===== src/rtl/cpu_pkg.sv =====
// Shared definitions for the 4004-style CPU pipeline.
//   - opcode (OPR nibble) constants used by the fetch and execute decoders
//   - microcycle step constants T0..T7
//   - fetch-stage state encoding (first / second instruction word)
package cpu_pkg;

   // OPR nibble values of the two-word instructions
   localparam logic [3:0] OPR_JCN     = 4'h1;
   localparam logic [3:0] OPR_FIM_SRC = 4'h2;
   localparam logic [3:0] OPR_JUN     = 4'h4;
   localparam logic [3:0] OPR_JMS     = 4'h5;
   localparam logic [3:0] OPR_ISZ     = 4'h7;

   // Microcycle steps
   localparam logic [2:0] T0 = 3'd0;
   localparam logic [2:0] T1 = 3'd1;
   localparam logic [2:0] T2 = 3'd2;
   localparam logic [2:0] T3 = 3'd3;
   localparam logic [2:0] T4 = 3'd4;
   localparam logic [2:0] T5 = 3'd5;
   localparam logic [2:0] T6 = 3'd6;
   localparam logic [2:0] T7 = 3'd7;

   typedef enum logic {
      FETCH_FIRST  = 1'b0,
      FETCH_SECOND = 1'b1
   } fetch_state_t;

endpackage


===== src/rtl/two_word_decode.sv =====
// Two-word instruction detector.
// Ports:
//   opr     in  4  first-word upper nibble
//   opa     in  4  first-word lower nibble
//   twoWord out 1  instruction occupies two ROM words
// FIM and SRC share OPR 4'h2; opa[0] distinguishes them (0 = FIM, two words).
module two_word_decode
   import cpu_pkg::*;
(
   input  logic [3:0] opr,
   input  logic [3:0] opa,
   output logic       twoWord
);

   always_comb begin
      twoWord = 1'b0;
      case (opr)
         OPR_JCN,
         OPR_JUN,
         OPR_JMS,
         OPR_ISZ:     twoWord = 1'b1;
         OPR_FIM_SRC: twoWord = ~opa[0];
         default:     twoWord = 1'b0;
      endcase
   end

endmodule


===== src/rtl/instruction_fetch.sv =====
// Fetch stage of the 4004-style CPU.
// Owns the 12-bit program counter, presents it to ROM as three nibbles in
// T0..T2, captures OPR/OPA (or the second-word operand) in T3/T4, and hands a
// complete instruction to execute during T5..T7. The PC advances at T7 by one
// or loads the execute-requested jump target.
// Ports:
//   clk, rst      clock, synchronous active-high reset
//   cycle         microcycle step T0..T7
//   romData       ROM data nibble (sampled T3, T4)
//   jumpValid     PC load request (sampled T7 only)
//   jumpAddr      PC load target
//   romAddr       PC nibble for the current step, 0 outside T0..T2
//   romAddrValid  high in T0..T2
//   pc            program counter
//   opr, opa      first instruction word
//   operand       second instruction word
//   twoWord       latched first word is a two-word opcode
//   wordIndex     0 = fetching first word, 1 = second word
//   instrValid    complete instruction available (T5..T7)
module instruction_fetch
   import cpu_pkg::*;
(
   input  logic        clk,
   input  logic        rst,
   input  logic [2:0]  cycle,
   input  logic [3:0]  romData,
   input  logic        jumpValid,
   input  logic [11:0] jumpAddr,
   output logic [3:0]  romAddr,
   output logic        romAddrValid,
   output logic [11:0] pc,
   output logic [3:0]  opr,
   output logic [3:0]  opa,
   output logic [7:0]  operand,
   output logic        twoWord,
   output logic        wordIndex,
   output logic        instrValid
);

   fetch_state_t state, state_next;
   logic [11:0]  pc_next;
   logic [11:0]  pc_inc;

   two_word_decode u_decode (
      .opr     (opr),
      .opa     (opa),
      .twoWord (twoWord)
   );

   // State register
   always_ff @(posedge clk) begin
      if (rst) state <= FETCH_FIRST;
      else     state <= state_next;
   end

   // Next state: the only transitions happen at the microcycle boundary
   always_comb begin
      state_next = state;
      if (cycle == T7) begin
         case (state)
            FETCH_FIRST:  if (twoWord) state_next = FETCH_SECOND;
            FETCH_SECOND: state_next = FETCH_FIRST;
            default:      state_next = FETCH_FIRST;
         endcase
      end
   end

   // PC update; 12-bit arithmetic wraps naturally
   assign pc_inc = pc + 12'd1;

   always_comb begin
      pc_next = pc;
      if (cycle == T7) begin
         // Between the two words of one instruction the jump request is ignored
         if (state == FETCH_FIRST && twoWord) pc_next = pc_inc;
         else if (jumpValid)                  pc_next = jumpAddr;
         else                                 pc_next = pc_inc;
      end
   end

   // Datapath registers
   always_ff @(posedge clk) begin
      if (rst) begin
         pc      <= '0;
         opr     <= '0;
         opa     <= '0;
         operand <= '0;
      end else begin
         pc <= pc_next;
         if (state == FETCH_FIRST) begin
            if (cycle == T3) opr <= romData;
            if (cycle == T4) opa <= romData;
         end else begin
            if (cycle == T3) operand[7:4] <= romData;
            if (cycle == T4) operand[3:0] <= romData;
         end
      end
   end

   // ROM address nibbles, purely cycle-derived selection
   always_comb begin
      romAddr      = 4'h0;
      romAddrValid = 1'b0;
      case (cycle)
         T0: begin romAddr = pc[3:0];  romAddrValid = 1'b1; end
         T1: begin romAddr = pc[7:4];  romAddrValid = 1'b1; end
         T2: begin romAddr = pc[11:8]; romAddrValid = 1'b1; end
         default: begin romAddr = 4'h0; romAddrValid = 1'b0; end
      endcase
   end

   assign wordIndex  = (state == FETCH_SECOND);
   assign instrValid = (cycle >= T5) && (state == FETCH_SECOND || !twoWord);

endmodule


===== config.mk =====
export PLATFORM = ihp-sg13g2
export DESIGN_NAME = instruction_fetch
export DESIGN_NICKNAME = d
export VERILOG_FILES = /design/src/rtl/cpu_pkg.sv /design/src/rtl/two_word_decode.sv /design/src/rtl/instruction_fetch.sv
export SDC_FILE = /design/constraint.sdc
export NUM_CORES = 1
export LEC_CHECK = 0
export BUFFER_PORTS_ARGS = -buffer_cell sg13g2_buf_2
export CAP_MARGIN = 20
export CELL_PAD_IN_SITES_DETAIL_PLACEMENT = 0
export CELL_PAD_IN_SITES_GLOBAL_PLACEMENT = 1
export CORE_UTILIZATION = 44
export CTS_CLUSTER_SIZE = 6
export DETAILED_ROUTE_END_ITERATION = 16
export PLACE_DENSITY_LB_ADDON = 0.12
export SKIP_CTS_REPAIR_TIMING = 1
export SYNTH_ARGS = -nofsm -noshare
export SYNTH_HDL_FRONTEND = slang
export SYNTH_HIERARCHICAL = 1
export SYNTH_SLANG_ARGS = --single-unit

===== constraint.sdc =====
create_clock -name clk -period 3.35 [get_ports clk]
set_input_delay 0.335 -clock clk [delete_from_list [all_inputs] [get_ports clk]]
set_output_delay 0.335 -clock clk [all_outputs]
set_load 0.005 [all_outputs]

* After elaboration in Yosys (flattened, before gate mapping)
Index checks and enable logic that the tools add are counted.
** Word-level totals
- Flip-flop bits (word level) :: 29
- Bits of input ports :: 22
- Output and inout bits :: 36
- Word-level logic and storage cells :: 38
** Cells by class
- Add/subtract/negate cells :: 1
- Magnitude comparators :: 1
- Equal/unequal tests :: 10
- Muxes and demuxes :: 7
- Bitwise gates (word level) :: 2
- Reduce and logical (&&, ||, !) cells :: 11
** Operators with widths (count)
- $mux W12 :: 2
- $add A12 B1 Y12 const B :: 1
- $eq A4 B3 Y1 const B :: 3
- $pmux W4 S3 :: 1
- $reduce_and A2 Y1 :: 4
- $eq A3 B2 Y1 const B :: 2
- $eq A3 B3 Y1 const B :: 2
- $eq A4 B1 Y1 const B :: 1
- $eq A4 B2 Y1 const B :: 1
- $pmux W1 S2 :: 2
- $reduce_or A4 Y1 :: 1
- $eq A3 B1 Y1 const B :: 1
- $ge A3 B3 Y1 const B :: 1
- $logic_not A3 Y1 :: 1
- $reduce_or A3 Y1 :: 1
- $logic_and A1 B1 Y1 :: 2
- $mux W1 :: 2
- $not A1 Y1 :: 2
- $logic_not A1 Y1 :: 1
- $logic_or A1 B1 Y1 :: 1

* Longest topological paths before layout
Gate-level depths: netlist of run 1.
- Word-level depth :: 6
- Gate-level depth with buffers :: 8
- Mapped depth without buffers :: 7

* Cells and area by module
The synthesis of run 1 kept the hierarchy.
** By module, submodules not included
- instruction_fetch :: times used 1, cells each 210, area each 3229.1 µm², sequential area each 1420.7 µm²
- two_word_decode :: times used 1, cells each 5, area each 59.9 µm², sequential area each 0.0 µm²

* Worst setup path after synthesis of run 1
No wires, ideal clock.
- Path type :: reg-to-output
- From :: register opr[2]
- To :: output port instrValid
- Data arrival time :: 0.836 ns
- Data required time :: 3.015 ns
- Path slack :: 2.179 ns
- Stages on the path, launching flop included :: 7
- Buffers on the path :: 1
- Cell sequence :: dfrbpq_1 nor2_2 mux2_1 a21oi_2 nand2b_1 buf_1 nor2b_1
** Between the ends
- Longest elaborated chain between the ends :: 6
- Elaborated cells on any way between the ends :: 10
- Classes of those cells :: 5 x eq/ne; 1 x mux; 4 x reduce/logical
** RTL lines
- start, declared :: line instruction_fetch.sv:32 : output logic [3:0] opr,
- start signal, assigned :: line instruction_fetch.sv:91 : if (cycle == T3) opr <= romData;
- $eq A4 B1 Y1 / $eq A4 B3 Y1 (equally long branches) :: line two_word_decode.sv:17 : case (opr)
- $reduce_or A4 Y1 :: line two_word_decode.sv:17
- $pmux W1 S2 * :: line two_word_decode.sv:17
- via twoWord :: line instruction_fetch.sv:35 : output logic twoWord,
- $logic_not A1 Y1 * :: line instruction_fetch.sv:113 : assign instrValid = (cycle >= T5) && (state == FETCH_SECOND || !twoWord);
- $logic_or A1 B1 Y1 * :: line instruction_fetch.sv:113
- $logic_and A1 B1 Y1 * :: line instruction_fetch.sv:113
- end, declared :: line instruction_fetch.sv:37 : output logic instrValid
The timed path passes the listed nets; every way through them passes the cells marked *.

* Final worst setup path of run 1
- From :: register opr[2]
- To :: output port instrValid
** Between the ends
- Longest elaborated chain between the ends :: 6
- Elaborated cells on any way between the ends :: 10
- Classes of those cells :: 5 x eq/ne; 1 x mux; 4 x reduce/logical
** RTL lines (line)
- $eq A4 B1 Y1 / $eq A4 B3 Y1 (equally long branches) :: two_word_decode.sv:17
- $reduce_or A4 Y1 :: two_word_decode.sv:17
- $pmux W1 S2 * :: two_word_decode.sv:17
- $logic_not A1 Y1 * :: instruction_fetch.sv:113
- $logic_or A1 B1 Y1 * :: instruction_fetch.sv:113
- $logic_and A1 B1 Y1 * :: instruction_fetch.sv:113
Mark *: on every way between the ends. The rest lies on a longest branch, timed or not.

==> flow_summary.yaml, run 1 <==
setup_path:
  path_class: "reg -> out"
  crit_arrival_ns: 1.18
  cp_max_fo: 8
  cp_data_required_time_ns: 3.01
  worstSetupPathDepth: 7
  rr_worst_depth: 9
  slowest_stage: "dfrbpq_1"
  ff2ff_setup_slack_ns: 1.92
  cp-start-kind: "flop"
  cp_num_buf_inv: 2
  end_kind: "primary output"
  cp_cell_sequence: "nor2_2 -> mux2_1 -> a21oi_2 -> nand2b_1 -> buf_1 -> nor2b_1 -> buf_2"
  cpPeakStageDelay_ns: 0.21
  cp_top_family: "simple AND/OR/NAND/NOR gates"
outcome:
  status: "finished, final reports clean"
floorplan:
  core_sq_mm: 0.00715
  fp.dieW_microns: 121
  dieHeight_microns: 121
  start_util: 0.460
  row_count: 22
  num_io_pins: 58
  die_area_sq_mm: 0.0148
  num_tap_cells: 0
pwr:
  pwr_density_cell_mw_per_mm2: 179
  power.switching_uw: 131
  power_frac_clock: 0.252
  seqPwrFrac: 0.652
  p_leak_nw: 200
  p_int_uw: 608
  peakVddDrop_mv: 1.18
  sw_frac_of_total: 0.177
  p_total_uw: 740
  combPwrFrac: 0.096
routing:
  route.detailed.vias_per_inst: 5.60
  dr_total_vias: 1763
  wl_per_cell_microns: 23.5
  drt_iter0_drc: 89
  ant_nets: 0
  dr.pass1.iters: 4
  drc_errors: 0
  wl_microns: 7390
sta:
  finalCriticalPeriod_ns: 1.52
  min_period_over_period: 0.453
  whs_ns: 0.305
  setup_tns_ns: 0
  setup_viol: 0
  fin_skew_ns: 0.00581
  worst_pin_slew_ns: 0.281
  relSlewSlack: 0.888
  finalHoldViolations: 0
  report.final.slew_viol_count: 0
  timing.fmax_ghz: 0.659
  fanout_violations: 0
  rsz0062_at_grt: "false"
placed_design:
  placed_area_sq_mm: 0.00398
  numPortBuffers: 57
  dp_hpwl_microns: 5880
  gp_congestion: 0.493
cts:
  clock_path_buffers: 2
  numClockSinks: 29
  cts_root_buffer: "buf_4"
  htree_levels: 3
  clkLatencyLatePin_ns: 0.22
  cts_buffers: 9
  cts_tree: "done"
  clkTransAtPathRegs_ns: 0.04
global_routing:
  antenna_found_initial: 0
  grt_start_max_net_pins: 9
  track_usage: 0.0720
  first_global_vias: 1834
  grt_pass1_wl_microns: 11600
  gr-total-overflow: 0
synthesis:
  netlist_area_sq_mm: 0.00329
  yosysTopAreaCell: "dfrbpq_1"
  synth_area_leaders: "dfrbpq_1, a21oi_1, mux2_1"
  ys_seq_elements: 29
  yosysWarningCount: 4
  syn-instance-count: 215
  netlist-cell-type-count: 31
  syn_area_per_cell_sq_um: 15.3
  yosysSeqAreaShare: 0.432
  yosysTopAreaCellShare: 0.432
final_layout:
  drive_above_1_share: 0.232
  nNetsFinal: 336
  utilization: 0.577
  mostFrequentLayoutCell: "buf_2"
  final_cell_area_sq_mm: 0.00412
  fill_cells: 433
  final_cell_mix: "buf_2, dfrbpq_1, tiehi"
  syn2layout_area_growth_pct: 25.3
  diodes: 0
worst_hold_path:
  min_path_type: "reg -> reg"
  min_delay_path_depth: 2
job:
  drv_cap: 0
cells by family after synthesis:
logic type / share of synthesized area
compound gates: 0.173
flops: 0.432
other cells: 0.00221
buf+inv: 0.0612
mux: 0.0668
simple gates: 0.265
worst paths after layout:
kind               from          to
min          operand[7]  operand[7]
max reg2reg      opr[2]       pc[0]
min reg2reg  operand[7]  operand[7]
max              opr[2]  instrValid
synthesized netlist by cell type:
library cell  instances
nand3b_1              2
mux2_2                1
buf_4                 2
inv_1                 8
nand4_1              14
and2_2                1
buf_1                 5
nand2b_1             12
a21o_1                2
tiehi                 1
and2_1               13
or2_1                 2
buf_2                 5
mux2_1               11
and4_1                1
nor3_2                2
a21oi_1              22
buf_8                 2
a221oi_1              1
nor2_2                1
nand3_1               7
and3_2                1
a21oi_2               1
nor2_1               12
and3_1                3
a22oi_1              13
or4_1                 2
nand2_1              17
o21ai_1              19
dfrbpq_1             29
nor2b_1               3
worst register-to-register path: cells and delay by family (launching register included):
family	cells	stage delay, ns
buffers and inverters	2	0.33
muxes	1	0.14
AOI/OAI and AO/OA	2	0.23
DFF	1	0.22
and+or+nand+nor	4	0.36
final cells by class:
| cell class | count | area (sq um) | area share |
|---|---|---|---|
| clock inverters | 3 | 16.3 | 0.00396 |
| tie cells | 29 | 210 | 0.0511 |
| repair buffers | 74 | 640 | 0.155 |
| flip-flops and latches | 29 | 1420 | 0.345 |
| inverters | 8 | 43.5 | 0.0106 |
| clock buffers | 9 | 131 | 0.0317 |
| multi-input cells | 163 | 1660 | 0.403 |
power groups by stage:
stage | combinational, mW | sequential, mW | clock [mW]
after global routing | 0.0795 | 0.483 | 0.207
after global placement | 0.0702 | 0.487 | 0
after detailed placement | 0.0702 | 0.487 | 0
after CTS | 0.0705 | 0.482 | 0.193
after floorplan | 0.0416 | 0.487 | 0
final | 0.0708 | 0.482 | 0.187
metrics by stage:
stage	setup slack [ns]	cells
after floorplan	2.18	243
after global placement	1.96	303
after detailed placement	1.92	303
after CTS	1.81	315
after global routing	1.72	315
final	1.83	315
layer usage:
layer   wire length [microns]  share of wire  track usage
Metal3                   3360           0.46        0.115
Metal5                      0              0            0
Metal2                   3900           0.53        0.180
Metal4                    128          0.017            0
flip-flops by register name, summed over array words and instances, names as in the netlist:
register   count
pc            12
wordIndex      1
opr            4
opa            4
operand        8
Note: power is estimated with default switching activity, not from simulation.
==> run 2, diff against run 1 <==
- CORE_UTILIZATION: 44 -> 37
- clock period: 3.35 -> 1.2 ns (I/O delays scaled with it)
==> flow_summary.yaml, run 2 (synthesis results as in run 1) <==
job:
  drv_cap: 0
final_layout:
  fill_cells: 532
  utilization: 0.506
  seq_area_sq_mm: 0.00142
  mostFrequentLayoutCell: "buf_2"
  diodes: 0
  drive_above_1_share: 0.264
  multiInputGateArea_sq_mm: 0.00169
  max_flop_register: "pc"
  nNetsFinal: 351
  top_regs: "pc (12), operand (8)"
  syn2layout_area_growth_pct: 30.7
  instances_no_fill: 330
  largest_reg_flops: 12
  final_cell_mix: "buf_2, tiehi, dfrbpq_1, buf_1, o21ai_1"
cts:
  cts_buffers: 9
  clock_path_buffers: 2
  cts_tree: "done"
  numClockSinks: 29
  clkLatencyLatePin_ns: 0.22
  htree_levels: 3
  clkTransAtPathRegs_ns: 0.04
  cts_root_buffer: "buf_4"
setup_path:
  rr_worst_depth: 9
  r2r-start: "opr[2]"
  cp_max_fo: 5
  crit_arrival_ns: 1.07
  rr_endpoint: "pc[2]"
  end_kind: "primary output"
  path_class: "reg -> out"
  ff2ff_setup_slack_ns: 0.02
  endpoint: "instrValid"
  crit_start: "opr[2]"
  cp-start-kind: "flop"
  cp_data_required_time_ns: 1.08
routing:
  wl_microns: 7880
  wl_per_cell_microns: 23.9
  dr.pass1.iters: 4
  route.detailed.vias_per_inst: 5.52
  drc_errors: 0
  ant_nets: 0
  drt_iter0_drc: 96
  dr_total_vias: 1823
global_routing:
  gr-total-overflow: 0
  grt_pass1_wl_microns: 12200
  track_usage: 0.0678
  grt_start_max_net_pins: 9
  antenna_found_initial: 0
  first_global_vias: 1940
worst_hold_path:
  min_path_type: "in -> reg"
  min_delay_path_depth: 2
floorplan:
  row_count: 24
  fp.dieW_microns: 129
  num_io_pins: 58
  core_sq_mm: 0.00849
  dieHeight_microns: 129
  num_tap_cells: 0
  start_util: 0.387
  die_area_sq_mm: 0.0167
sta:
  fanout_violations: 0
  setup_viol: 0
  finalHoldViolations: 0
  relSlewSlack: 0.894
  timing.fmax_ghz: 0.844
  fin_ws_ns: 0.0148
  rsz0062_at_grt: "true"
  whs_ns: 0.0814
  worst_pin_slew_ns: 0.265
  min_period_over_period: 0.988
  fin_skew_ns: 0.00400
  finalCriticalPeriod_ns: 1.19
  setup_tns_ns: 0
  report.final.slew_viol_count: 0
placed_design:
  numPortBuffers: 57
  dp_hpwl_microns: 6200
  dp_cells: 313
  gp_congestion: 0.505
  pre_cts_ws_ns: -0.0364
pwr:
  p_leak_nw: 278
  peakVddDrop_mv: 7.16
  pwr_density_cell_mw_per_mm2: 489
outcome:
  status: "finished, final reports clean"
==> run 2: cell count changes in the layout (fill, tap and decap cells not counted), sizes merged <==
cell  before  now
buf       83   98
==> run 2: per-stage QoR <==
| stage | power (mW) | cell area, sq um |
|---|---|---|
| 6_report | 2.10 | 4300 |
| 3_3_place_gp | 1.56 | 4050 |
| 3_5_place_dp | 1.57 | 4050 |
| 5_1_grt | 2.18 | 4300 |
| 4_1_cts | 2.10 | 4200 |
| 2_1_floorplan | 1.48 | 3490 |
==> run 2: worst max-delay path, cell delays in order, from the launching register on <==
cell	delay [ns]
dfrbpq_2	0.19
nor2_2	0.06
mux2_1	0.17
a21oi_2	0.08
nand2b_2	0.10
buf_8	0.10
nor2b_1	0.07
buf_2	0.08
==> run 2: routing by layer <==
| layer | track usage | vias to the layer above | wire, microns | part of all wire |
|---|---|---|---|---|
| Metal5 | 0 | - | 0 | 0 |
| Metal4 | 0.000286 | 0 | 18 | 0.0023 |
| Metal3 | 0.113 | 10 | 3550 | 0.45 |
| Metal1 | - | 991 | - | - |
| Metal2 | 0.164 | 822 | 4310 | 0.55 |
==> run 2: report_power, final <==
group | internal (mW) | switching (mW)
Combinational | 0.101 | 0.125
Clock | 0.281 | 0.249
Sequential | 1.33 | 0.0102
Total | 1.72 | 0.385
==> run 2: final cells by class <==
| class | instances | area share |
|---|---|---|
| Timing Repair Buffer | 89 | 0.181 |
| Sequential cell | 29 | 0.331 |
| Clock inverter | 3 | 0.00380 |
| Tie cell | 29 | 0.0490 |
| Inverter | 8 | 0.0101 |
| Multi-Input combinational cell | 163 | 0.394 |
| Clock buffer | 9 | 0.0304 |
==> run 2: worst min-delay path by stage <==
stage	slack, ns	endpoint	startpoint
floorplan	0.22	opr[0]	romData[0]
global placement	0.29	operand[5]	operand[5]
detailed placement	0.30	operand[6]	operand[6]
CTS	0.07	pc[0]	rst
global route	0.08	pc[0]	rst
finish	0.08	pc[0]	rst
